File: src/rtl/fifo_tx_sched_if.sv
// Handshake bundle between the TX scheduler, its FIFO and the transmitter.
interface fifo_tx_sched_if;
  logic       fcr_wr;
  logic [7:0] fcr_din;
  logic       fifo_empty;
  logic [7:0] fifo_dout;
  logic       fifo_en;
  logic       fifo_pop;
  logic       fifo_clr;
  logic [3:0] fifo_threshold;
  logic       tx_valid;
  logic [7:0] tx_data;
  logic       tx_ready;
  logic       thre_irq;
  logic [7:0] tx_count;

  // Scheduler side
  modport master (
    input  fcr_wr, fcr_din, fifo_empty, fifo_dout, tx_ready,
    output fifo_en, fifo_pop, fifo_clr, fifo_threshold, tx_valid, tx_data, thre_irq, tx_count
  );

  // Environment side (FIFO, transmitter, register host)
  modport slave (
    output fcr_wr, fcr_din, fifo_empty, fifo_dout, tx_ready,
    input  fifo_en, fifo_pop, fifo_clr, fifo_threshold, tx_valid, tx_data, thre_irq, tx_count
  );
endinterface

File: src/rtl/fifo_tx_sched.sv
// TX FIFO scheduler: moves bytes one at a time from the TX FIFO to the transmitter,
// owns the FIFO control register and raises the holding-register-empty indication.
module fifo_tx_sched (
  input logic             clk,
  input logic             rst,
  fifo_tx_sched_if.master bus
);

  typedef enum logic [2:0] {
    StIdle    = 3'd0,
    StPop     = 3'd1,
    StCapture = 3'd2,
    StSend    = 3'd3,
    StClear   = 3'd4
  } state_e;

  state_e     state_q;
  logic       fifo_en_q;
  logic [3:0] threshold_q;
  logic       pop_q;
  logic       clr_q;
  logic       tx_valid_q;
  logic [7:0] tx_data_q;
  logic [7:0] tx_count_q;
  logic       thre_q;
  logic       thre_d;
  logic       clr_pend_q;
  logic       clr_pend_d;
  logic       clr_req;

  // Reserved FCR bits carry no meaning here
  logic unused_fcr_bits;
  assign unused_fcr_bits = ^{bus.fcr_din[5:3], bus.fcr_din[1]};

  assign clr_req = bus.fcr_wr & bus.fcr_din[2];

  function automatic logic [3:0] trig_level(input logic [1:0] code);
    logic [3:0] lvl;
    case (code)
      2'b00:   lvl = 4'd1;
      2'b01:   lvl = 4'd4;
      2'b10:   lvl = 4'd8;
      default: lvl = 4'd14;
    endcase
    return lvl;
  endfunction

  // FIFO control register: enable and trigger level update in any state
  always_ff @(posedge clk or posedge rst) begin
    if (rst) begin
      fifo_en_q   <= 1'b0;
      threshold_q <= 4'd1;
    end else if (bus.fcr_wr) begin
      fifo_en_q   <= bus.fcr_din[0];
      threshold_q <= trig_level(bus.fcr_din[7:6]);
    end
  end

  // Clear-pending next state; a request landing while the pulse is already
  // being issued is absorbed by that same pulse
  always_comb begin
    clr_pend_d = clr_pend_q;
    if (state_q == StClear) begin
      clr_pend_d = 1'b0;
    end else if (clr_req) begin
      clr_pend_d = 1'b1;
    end
  end

  // Holding-register-empty condition, registered so it lags the state by one cycle
  always_comb begin
    thre_d = (state_q == StIdle) && bus.fifo_empty && !clr_pend_q;
  end

  // Clear-pending flag and THRE register
  always_ff @(posedge clk or posedge rst) begin
    if (rst) begin
      clr_pend_q <= 1'b0;
      thre_q     <= 1'b0;
    end else begin
      clr_pend_q <= clr_pend_d;
      thre_q     <= thre_d;
    end
  end

  // Transfer FSM with registered pop/clear/valid outputs
  always_ff @(posedge clk or posedge rst) begin
    if (rst) begin
      state_q    <= StIdle;
      pop_q      <= 1'b0;
      clr_q      <= 1'b0;
      tx_valid_q <= 1'b0;
      tx_data_q  <= 8'h00;
      tx_count_q <= 8'h00;
    end else begin
      pop_q <= 1'b0;
      clr_q <= 1'b0;
      case (state_q)
        StIdle: begin
          // Clear wins over a new pop; pop only on a non-empty FIFO
          if (clr_pend_q) begin
            state_q <= StClear;
            clr_q   <= 1'b1;
          end else if (fifo_en_q && !bus.fifo_empty) begin
            state_q <= StPop;
            pop_q   <= 1'b1;
          end
        end
        StPop: begin
          state_q <= StCapture;
        end
        StCapture: begin
          // FIFO read data is valid the cycle after the pop
          tx_data_q  <= bus.fifo_dout;
          tx_valid_q <= 1'b1;
          state_q    <= StSend;
        end
        StSend: begin
          if (bus.tx_ready) begin
            tx_valid_q <= 1'b0;
            tx_count_q <= tx_count_q + 8'd1;
            state_q    <= StIdle;
          end
        end
        StClear: begin
          state_q <= StIdle;
        end
        default: begin
          state_q <= StIdle;
        end
      endcase
    end
  end

  assign bus.fifo_en        = fifo_en_q;
  assign bus.fifo_threshold = threshold_q;
  assign bus.fifo_pop       = pop_q;
  assign bus.fifo_clr       = clr_q;
  assign bus.tx_valid       = tx_valid_q;
  assign bus.tx_data        = tx_data_q;
  assign bus.tx_count       = tx_count_q;
  assign bus.thre_irq       = thre_q;

endmodule
File: src/flat_wrapper.sv
// flat-port wrapper written by rule: the top's interface ports become plain ports
module fifo_tx_sched_flat 
  (clk, rst, bus_fcr_wr, bus_fcr_din, bus_fifo_empty, bus_fifo_dout, bus_tx_ready, bus_fifo_en, bus_fifo_pop, bus_fifo_clr, bus_fifo_threshold, bus_tx_valid, bus_tx_data, bus_thre_irq, bus_tx_count);
  fifo_tx_sched_if bus_i ();
  input logic clk;
  input logic rst;
  input wire logic [$bits(bus_i.fcr_wr)-1:0] bus_fcr_wr;
  input wire logic [$bits(bus_i.fcr_din)-1:0] bus_fcr_din;
  input wire logic [$bits(bus_i.fifo_empty)-1:0] bus_fifo_empty;
  input wire logic [$bits(bus_i.fifo_dout)-1:0] bus_fifo_dout;
  input wire logic [$bits(bus_i.tx_ready)-1:0] bus_tx_ready;
  output wire logic [$bits(bus_i.fifo_en)-1:0] bus_fifo_en;
  output wire logic [$bits(bus_i.fifo_pop)-1:0] bus_fifo_pop;
  output wire logic [$bits(bus_i.fifo_clr)-1:0] bus_fifo_clr;
  output wire logic [$bits(bus_i.fifo_threshold)-1:0] bus_fifo_threshold;
  output wire logic [$bits(bus_i.tx_valid)-1:0] bus_tx_valid;
  output wire logic [$bits(bus_i.tx_data)-1:0] bus_tx_data;
  output wire logic [$bits(bus_i.thre_irq)-1:0] bus_thre_irq;
  output wire logic [$bits(bus_i.tx_count)-1:0] bus_tx_count;
  assign bus_i.fcr_wr = bus_fcr_wr;
  assign bus_i.fcr_din = bus_fcr_din;
  assign bus_i.fifo_empty = bus_fifo_empty;
  assign bus_i.fifo_dout = bus_fifo_dout;
  assign bus_i.tx_ready = bus_tx_ready;
  assign bus_fifo_en = bus_i.fifo_en;
  assign bus_fifo_pop = bus_i.fifo_pop;
  assign bus_fifo_clr = bus_i.fifo_clr;
  assign bus_fifo_threshold = bus_i.fifo_threshold;
  assign bus_tx_valid = bus_i.tx_valid;
  assign bus_tx_data = bus_i.tx_data;
  assign bus_thre_irq = bus_i.thre_irq;
  assign bus_tx_count = bus_i.tx_count;
  fifo_tx_sched u_core (.clk(clk), .rst(rst), .bus(bus_i));
endmodule
File: config.mk
export PLATFORM = ihp-sg13g2
export DESIGN_NAME = fifo_tx_sched_flat
export DESIGN_NICKNAME = d
export VERILOG_FILES = /design/src/rtl/fifo_tx_sched_if.sv /design/src/rtl/fifo_tx_sched.sv /design/src/flat_wrapper.sv
export SDC_FILE = /design/constraint.sdc
export NUM_CORES = 1
export LEC_CHECK = 0
export BUFFER_PORTS_ARGS = -buffer_cell sg13g2_buf_2
export CAP_MARGIN = 20
export CORE_MARGIN = 22
export CORE_UTILIZATION = 33
export CTS_CLUSTER_SIZE = 4
export DETAILED_ROUTE_END_ITERATION = 16
export GPL_TIMING_DRIVEN = 0
export PLACE_DENSITY = 0.68
export SLEW_MARGIN = 5
export SYNTH_ARGS = -nofsm -noshare
export SYNTH_HDL_FRONTEND = slang
export SYNTH_SLANG_ARGS = --single-unit
File: constraint.sdc
create_clock -name clk -period 0.95 [get_ports clk]
set_input_delay 0.19 -clock clk [delete_from_list [all_inputs] [get_ports clk]]
set_output_delay 0.19 -clock clk [all_outputs]
set_load 0.01 [all_outputs]
==> run_results.csv, run 1 <==
group,metric,value,unit
placement,placedInstanceArea,2517,sq um
clocking,cts-hold-fix-buffers,0,
cells_and_area,antenna_cells,0,
floorplan,die_h,124.0,microns
clocking,cts_tree,"done",
cells_and_area,final_layout_size_suffix_gt1_frac,0.3636,
cells_and_area,layout_commonest_cell,"sg13g2_buf_2",
sta,fin_tns_setup,0,ps
floorplan,initial_utilization,0.3503,
sta,drv_fanout,0,
floorplan,n_tap_cell,0,
global_route,antenna_found_initial,0,
cells_and_area,final_nets,174,
critical_path,worst_path_dominant_cell_family,"simple AND/OR/NAND/NOR gates",
min_path,timing.hold.worst.class,"input pin to flop",
job,drv_cap,0,
synthesis,postSynthCellCount,89,
critical_path,cp_cell_sequence,"nand2b_2 -> buf_1 -> nor4_1 -> xor2_1",
synthesis,synth.yosys.warnings,1,
cells_and_area,final-seq-area,1422,sq um
clocking,cts_root_buffer,"sg13g2_buf_4",
critical_path,setup.worst_path.end_class,"flop",
placement,dpl.cell_count,135,
global_route,grt_pass1_wl,6350,microns
placement,place.gp.congestion,0.5816,
clocking,clock-sinks,29,
critical_path,critical_path.startpoint_type,"flop",
detailed_routing,vias_per_cell,5.688,
global_route,globalRoute.totalOverflow,0,
floorplan,fp.dieW,124.0,microns
clocking,worstSkewPairLatency,220,ps
global_route,grt_max_degree,9,
floorplan,num_io_pins,46,
power,logic_pwr_share,0.247,
cells_and_area,postLayoutCellArea,2754,sq um
sta,achievable-frequency,1.064,GHz
critical_path,critical-path-slowest-cell,"sg13g2_dfrbpq_1",
detailed_routing,drc_errors,0,
placement,port-buffer-count,40,
placement,post-dp-hpwl,3191,microns
floorplan,fp.coreArea,6024,sq um
sta,fin_worst_skew,4.124,ps
power,clockPowerShare,0.159,
clocking,path_clk_slew,40,ps
sta,fraction_of_the_cycle_the_final_worst_path_needs,0.9892,
sta,final.min_clock_period,939.8,ps
critical_path,worst-setup-path-type,"flop to flop",
detailed_routing,metal3_wire_len,2042,microns
clocking,h-tree-depth,3,
cells_and_area,fill_cell_total_of_the_finished_layout,360,
synthesis,synth.yosys.seq_area_share,0.6733,
detailed_routing,routed-via-count,876,
sta,slew_viol_final,0,
sta,count_of_final_hold_check_violations,0,
sta,unrepaired_setup_endpoints_after_global_routing,"yes",
detailed_routing,total_routed_length,4244,microns
run_status,outcome,"complete, no violations",
floorplan,rows,20,
critical_path,arrival_time_at_the_worst_endpoint,1030,ps
clocking,cts_buffers,9,
synthesis,yosys.cell_types.count,19,
critical_path,slowest_delay,250,ps
sta,max-slew-margin-rel,0.9015,
power,power_density,1482,nW/um^2
clocking,clock_path_buffers,2,
critical_path,critical_path.n_buffers_inverters,1,
detailed_routing,dr_wl_metal4,73,microns
cells_and_area,post_layout_nonfiller_instances,154,
power,share_seq_of_total_power,0.594,
synthesis,synth_seq_cells,29,
critical_path,timing.critical_path.required,1040,ps
floorplan,dieArea,15370,sq um
cells_and_area,layout.cells.most_common_list,"sg13g2_buf_2, sg13g2_dfrbpq_1, sg13g2_buf_1",
power,switching_share,0.2308,
cells_and_area,multiInputGateArea,669.5,sq um
detailed_routing,detail-route-antenna-nets,0,
global_route,grt_usage,0.03955,
sta,finalWorstSetupSlack,10.22,ps
synthesis,synth.cell_area,2110,sq um
detailed_routing,wl_metal2,2125,microns
detailed_routing,first_iter_violations,55,
power,power.switching,0.9422,mW
synthesis,syn-num-nets,110,
power,power.internal,3.140,mW
critical_path,critical_path.max_fanout,7,
detailed_routing,detail_route.wl_per_cell,27.56,microns
synthesis,average_cell_area_after_synthesis,23.71,sq um
cells_and_area,layout-area-overhead-vs-synth,30.52,%
global_route,first_global_vias,936,
placement,dpl_worst_slack,-106.0,ps
sta,setup_violations,0,
power,static-leakage-power,219.5,nW
sta,worst_slew_pin_slew,247.1,ps
cells_and_area,postLayoutCoreUtil,0.4572,
power,highest_ir_drop_seen_on_vdd,9759,uV
detailed_routing,drt-pass1-iter-count,4,
==> logic make-up after synthesis <==
| group | synth area share |
|---|---|
| and+or+nand+nor | 0.1307 |
| muxes | 0.09458 |
| AOI/OAI and AO/OA | 0.03008 |
| xor gates and xnor gates | 0.05503 |
| DFF | 0.6733 |
| buffers and inverters | 0.01634 |
==> repair_timing <==
| item | in CTS | in global routing |
|---|---|---|
| resized for setup | 3 | 3 |
| setup endpoints to repair | 10 | 11 |
| setup buffers | 2 | 5 |
| pin swaps | 0 | 1 |
| gates cloned | 0 | 0 |
==> metal layers <==
metal	track usage	part of all wire
Metal4	0	0.017
Metal3	0.06569	0.48
Metal5	0	0.00047
Metal2	0.09609	0.50
==> final timing paths <==
kind | from | slack (ps) | end | cells past startpoint
hold reg to reg | u_core.bus.tx_count[7] | 280 | u_core.bus.tx_count[7] | 1
hold / removal | bus_fifo_empty | 130 | u_core.bus.thre_irq | 2
setup reg to reg | u_core.state_q[1] | 10 | u_core.bus.tx_count[4] | 4
max in group asynchronous | rst | 360 | u_core.bus.fifo_en | 4
setup / recovery | u_core.state_q[1] | 10 | u_core.bus.tx_count[4] | 4
min in group asynchronous | rst | 480 | u_core.state_q[1] | 4
==> state kept, by name, summed over array words and instances (netlist names) <==
| register | cells |
|---|---|
| u_core.bus.fifo_en | 1 |
| u_core.bus.fifo_clr | 1 |
| u_core.bus.fifo_pop | 1 |
| u_core.clr_pend_q | 1 |
| u_core.bus.tx_count | 8 |
| u_core.bus.tx_data | 8 |
| u_core.bus.thre_irq | 1 |
| u_core.bus.fifo_threshold | 4 |
| u_core.state_q | 3 |
| u_core.bus.tx_valid | 1 |
==> power by group through the flow <==
stage               sequential [mW]  clock [mW]  combinational, mW
floorplan                      2.47           0              0.442
global placement               2.42           0              0.875
detailed placement             2.43           0              0.906
CTS                            2.42       0.667              0.949
global route                   2.47       0.717               1.10
finish                         2.43       0.650               1.01
==> cells in the mapped netlist <==
cell type	count	area [sq um]
sg13g2_a21o_1	2	25.40
sg13g2_nor2_2	1	10.89
sg13g2_nor3_1	2	18.14
sg13g2_o21ai_1	3	27.22
sg13g2_nor2b_1	2	18.14
sg13g2_buf_1	1	7.258
sg13g2_xor2_1	4	58.06
sg13g2_nor4_1	7	76.20
sg13g2_a22oi_1	1	10.85
sg13g2_dfrbpq_1	29	1421
sg13g2_and2_1	4	36.29
sg13g2_nand2b_2	1	14.52
sg13g2_nand3_1	4	36.29
sg13g2_nand4_1	2	21.77
sg13g2_xnor2_1	4	58.06
sg13g2_mux2_1	11	199.6
sg13g2_nand2_1	5	36.29
sg13g2_nor2_1	1	7.258
sg13g2_inv_1	5	27.22
==> metrics by stage <==
| stage | hold slack (ps) | power, mW |
|---|---|---|
| CTS | 120.8 | 4.039 |
| finish | 128.1 | 4.083 |
| global route | 110.8 | 4.280 |
| detailed placement | 271.1 | 3.341 |
| global placement | 265.9 | 3.295 |
| floorplan | 276.5 | 2.914 |
==> area by class of cell <==
type	count	area share
Clock buffer	9	0.04743
Multi-Input combinational cell	54	0.2431
Buffer	1	0.002635
Timing Repair Buffer	53	0.1746
Clock inverter	3	0.005929
Inverter	5	0.009881
Sequential cell	29	0.5165
(Power assumes the default switching activity.)
==> run 2, diff against run 1 <==
--- a/config.mk
+++ b/config.mk
@@ -7,6 +7,7 @@
 export LEC_CHECK = 0
 export BUFFER_PORTS_ARGS = -buffer_cell sg13g2_buf_2
 export CAP_MARGIN = 20
+export CORE_ASPECT_RATIO = 0.9
 export CORE_MARGIN = 22
 export CORE_UTILIZATION = 33
 export CTS_CLUSTER_SIZE = 4
==> run 2 against run 1 <==
Against the previous run:
- global-route usage increased by 0.27 points
- via count decreased by 3.0%
- critical path type unchanged
- final cell count decreased by 3.2%
==> run_results.csv, run 2 (same netlist as run 1, synthesis figures left out) <==
group,metric,value,unit
run_status,outcome,"complete, no violations",
sta,drv_fanout,0,
clocking,cts_root_buffer,"sg13g2_buf_4",
floorplan,fp.coreArea,6033,sq um
clocking,cts-hold-fix-buffers,0,
critical_path,worst_path_dominant_cell_family,"simple AND/OR/NAND/NOR gates",
placement,post-dp-hpwl,3383,microns
critical_path,arrival_time_at_the_worst_endpoint,1000,ps
cells_and_area,layout.cells.most_common_list,"sg13g2_buf_2, sg13g2_dfrbpq_1, sg13g2_mux2_1",
detailed_routing,wl_metal2,2652,microns
cells_and_area,final_nets,169,
detailed_routing,metal3_wire_len,1744,microns
placement,place.gp.congestion,0.5291,
cells_and_area,antenna_cells,0,
placement,dpl.cell_count,134,
critical_path,slowest_delay,220,ps
critical_path,critical_path_cell_count,4,
detailed_routing,dr_wl_metal4,28,microns
detailed_routing,detail_route.wl_per_cell,29.70,microns
detailed_routing,detail-route-antenna-nets,0,
cells_and_area,final-seq-area,1422,sq um
power,highest_ir_drop_seen_on_vdd,22440,uV
detailed_routing,drt-pass1-iter-count,4,
power,static-leakage-power,219.0,nW
min_path,whs_path_depth,2,
critical_path,critical_path.startpoint_type,"flop",
sta,final.min_clock_period,916.7,ps
clocking,worstSkewPairLatency,210,ps
cells_and_area,final_layout_size_suffix_gt1_frac,0.4094,
floorplan,dieArea,15380,sq um
sta,max-slew-margin-rel,0.9076,
detailed_routing,topRoutingLayerUsed,"Metal4",
floorplan,rows,19,
cells_and_area,layout-area-overhead-vs-synth,30.18,%
critical_path,regToRegSetupSlack,30,ps
global_route,first_global_vias,919,
min_path,whs_endpoint,"u_core.bus.thre_irq",
global_route,grt_max_degree,9,
critical_path,worst-setup-path-type,"flop to flop",
sta,fin_worst_skew,4.488,ps
detailed_routing,vias_per_cell,5.705,
job,drv_cap,0,
cells_and_area,layout_commonest_cell,"sg13g2_buf_2",
critical_path,rr_worst_depth,4,
detailed_routing,drc_errors,0,
floorplan,n_tap_cell,0,
clocking,clock_path_buffers,2,
floorplan,fp.dieW,128.3,microns
clocking,clock-sinks,29,
detailed_routing,routed-via-count,850,
critical_path,r2r_end,"u_core.bus.tx_count[6]",
sta,slew_viol_final,0,
global_route,grt_pass1_wl,6588,microns
floorplan,die_h,119.9,microns
critical_path,setup.worst_path.end_class,"flop",
cells_and_area,post_layout_nonfiller_instances,149,
critical_path,critical_path.reg2reg.startpoint,"u_core.state_q[2]",
critical_path,critical_path.n_buffers_inverters,1,
sta,worst_slew_pin_slew,231.6,ps
detailed_routing,first_iter_violations,45,
floorplan,initial_utilization,0.3498,
min_path,timing.hold.worst.class,"input pin to flop",
detailed_routing,total_routed_length,4425,microns
sta,achievable-frequency,1.091,GHz
clocking,cts_buffers,9,
critical_path,timing.critical_path.required,1040,ps
critical_path,cp_cell_sequence,"nand2b_2 -> buf_2 -> nor4_1 -> xor2_1",
clocking,cts_tree,"done",
sta,count_of_final_hold_check_violations,0,
power,power_density,1484,nW/um^2
sta,setup_violations,0,
critical_path,critical-path-slowest-cell,"sg13g2_dfrbpq_2",
placement,port-buffer-count,40,
clocking,h-tree-depth,3,
floorplan,num_io_pins,46,
global_route,globalRoute.totalOverflow,0,
power,totalPowerFinal,4.077,mW
global_route,grt_usage,0.04222,
clocking,path_clk_slew,30,ps
critical_path,critical_path.max_fanout,7,
min_path,hold_path.startpoint,"bus_fifo_empty",
cells_and_area,fill_cell_total_of_the_finished_layout,367,
cells_and_area,multiInputGateArea,694.9,sq um
sta,fraction_of_the_cycle_the_final_worst_path_needs,0.9649,
global_route,antenna_found_initial,0,
## run 2: cell count changes in the layout (fill, tap and decap cells not counted), sizes merged
| cell | delta |
|---|---|
| buf | -5 |
## run 2: final cells by class
class	count	share of cell area
Sequential cell	29	0.5178
Inverter	5	0.009908
Clock buffer	9	0.04756
Multi-Input combinational cell	54	0.2530
Buffer	1	0.002642
Timing Repair Buffer	48	0.1631
Clock inverter	3	0.005945
## run 2: per-layer routing
metal | vias to the layer above | global-route usage
Metal1 | 454 | -
Metal3 | 8 | 0.05923
Metal5 | - | 0
Metal2 | 388 | 0.1169
Metal4 | 0 | 0
## run 2: repair_timing
item,CTS,global route
endpoints found under the setup margin,16,12
gates resized for setup,3,7
setup buffers,2,1
cloned,0,0
pin swaps,0,1
## run 2: worst max path at each step
stage | from | to | slack (ps)
3_5_place_dp | rst | u_core.bus.fifo_pop | -250
6_report | u_core.state_q[2] | u_core.bus.tx_count[6] | 30
5_1_grt | u_core.state_q[1] | u_core.bus.tx_count[6] | -20
3_3_place_gp | rst | u_core.bus.tx_count[6] | -180
4_1_cts | u_core.state_q[0] | u_core.bus.tx_count[5] | 5
2_1_floorplan | rst | u_core.bus.fifo_clr | 50
## run 2: where the power goes
part	total, mW	internal (mW)	switching [mW]
clock	0.641	0.355	0.286
combinational	1.00	0.549	0.452
sequential	2.44	2.22	0.213
## run 2: metrics by stage
stage          setup WS, ps    util  setup TNS, ps  instance area (sq um)  hold WS (ps)
2_1_floorplan         51.59       -              0                   2110         276.5
3_3_place_gp         -183.6  0.4099          -5364                   2473         265.8
3_5_place_dp         -252.5  0.4159          -2954                   2509         270.2
4_1_cts               4.786  0.4445              0                   2682         134.6
5_1_grt              -24.26  0.4553         -24.26                   2747         119.7
6_report              33.33  0.4553              0                   2747         141.9
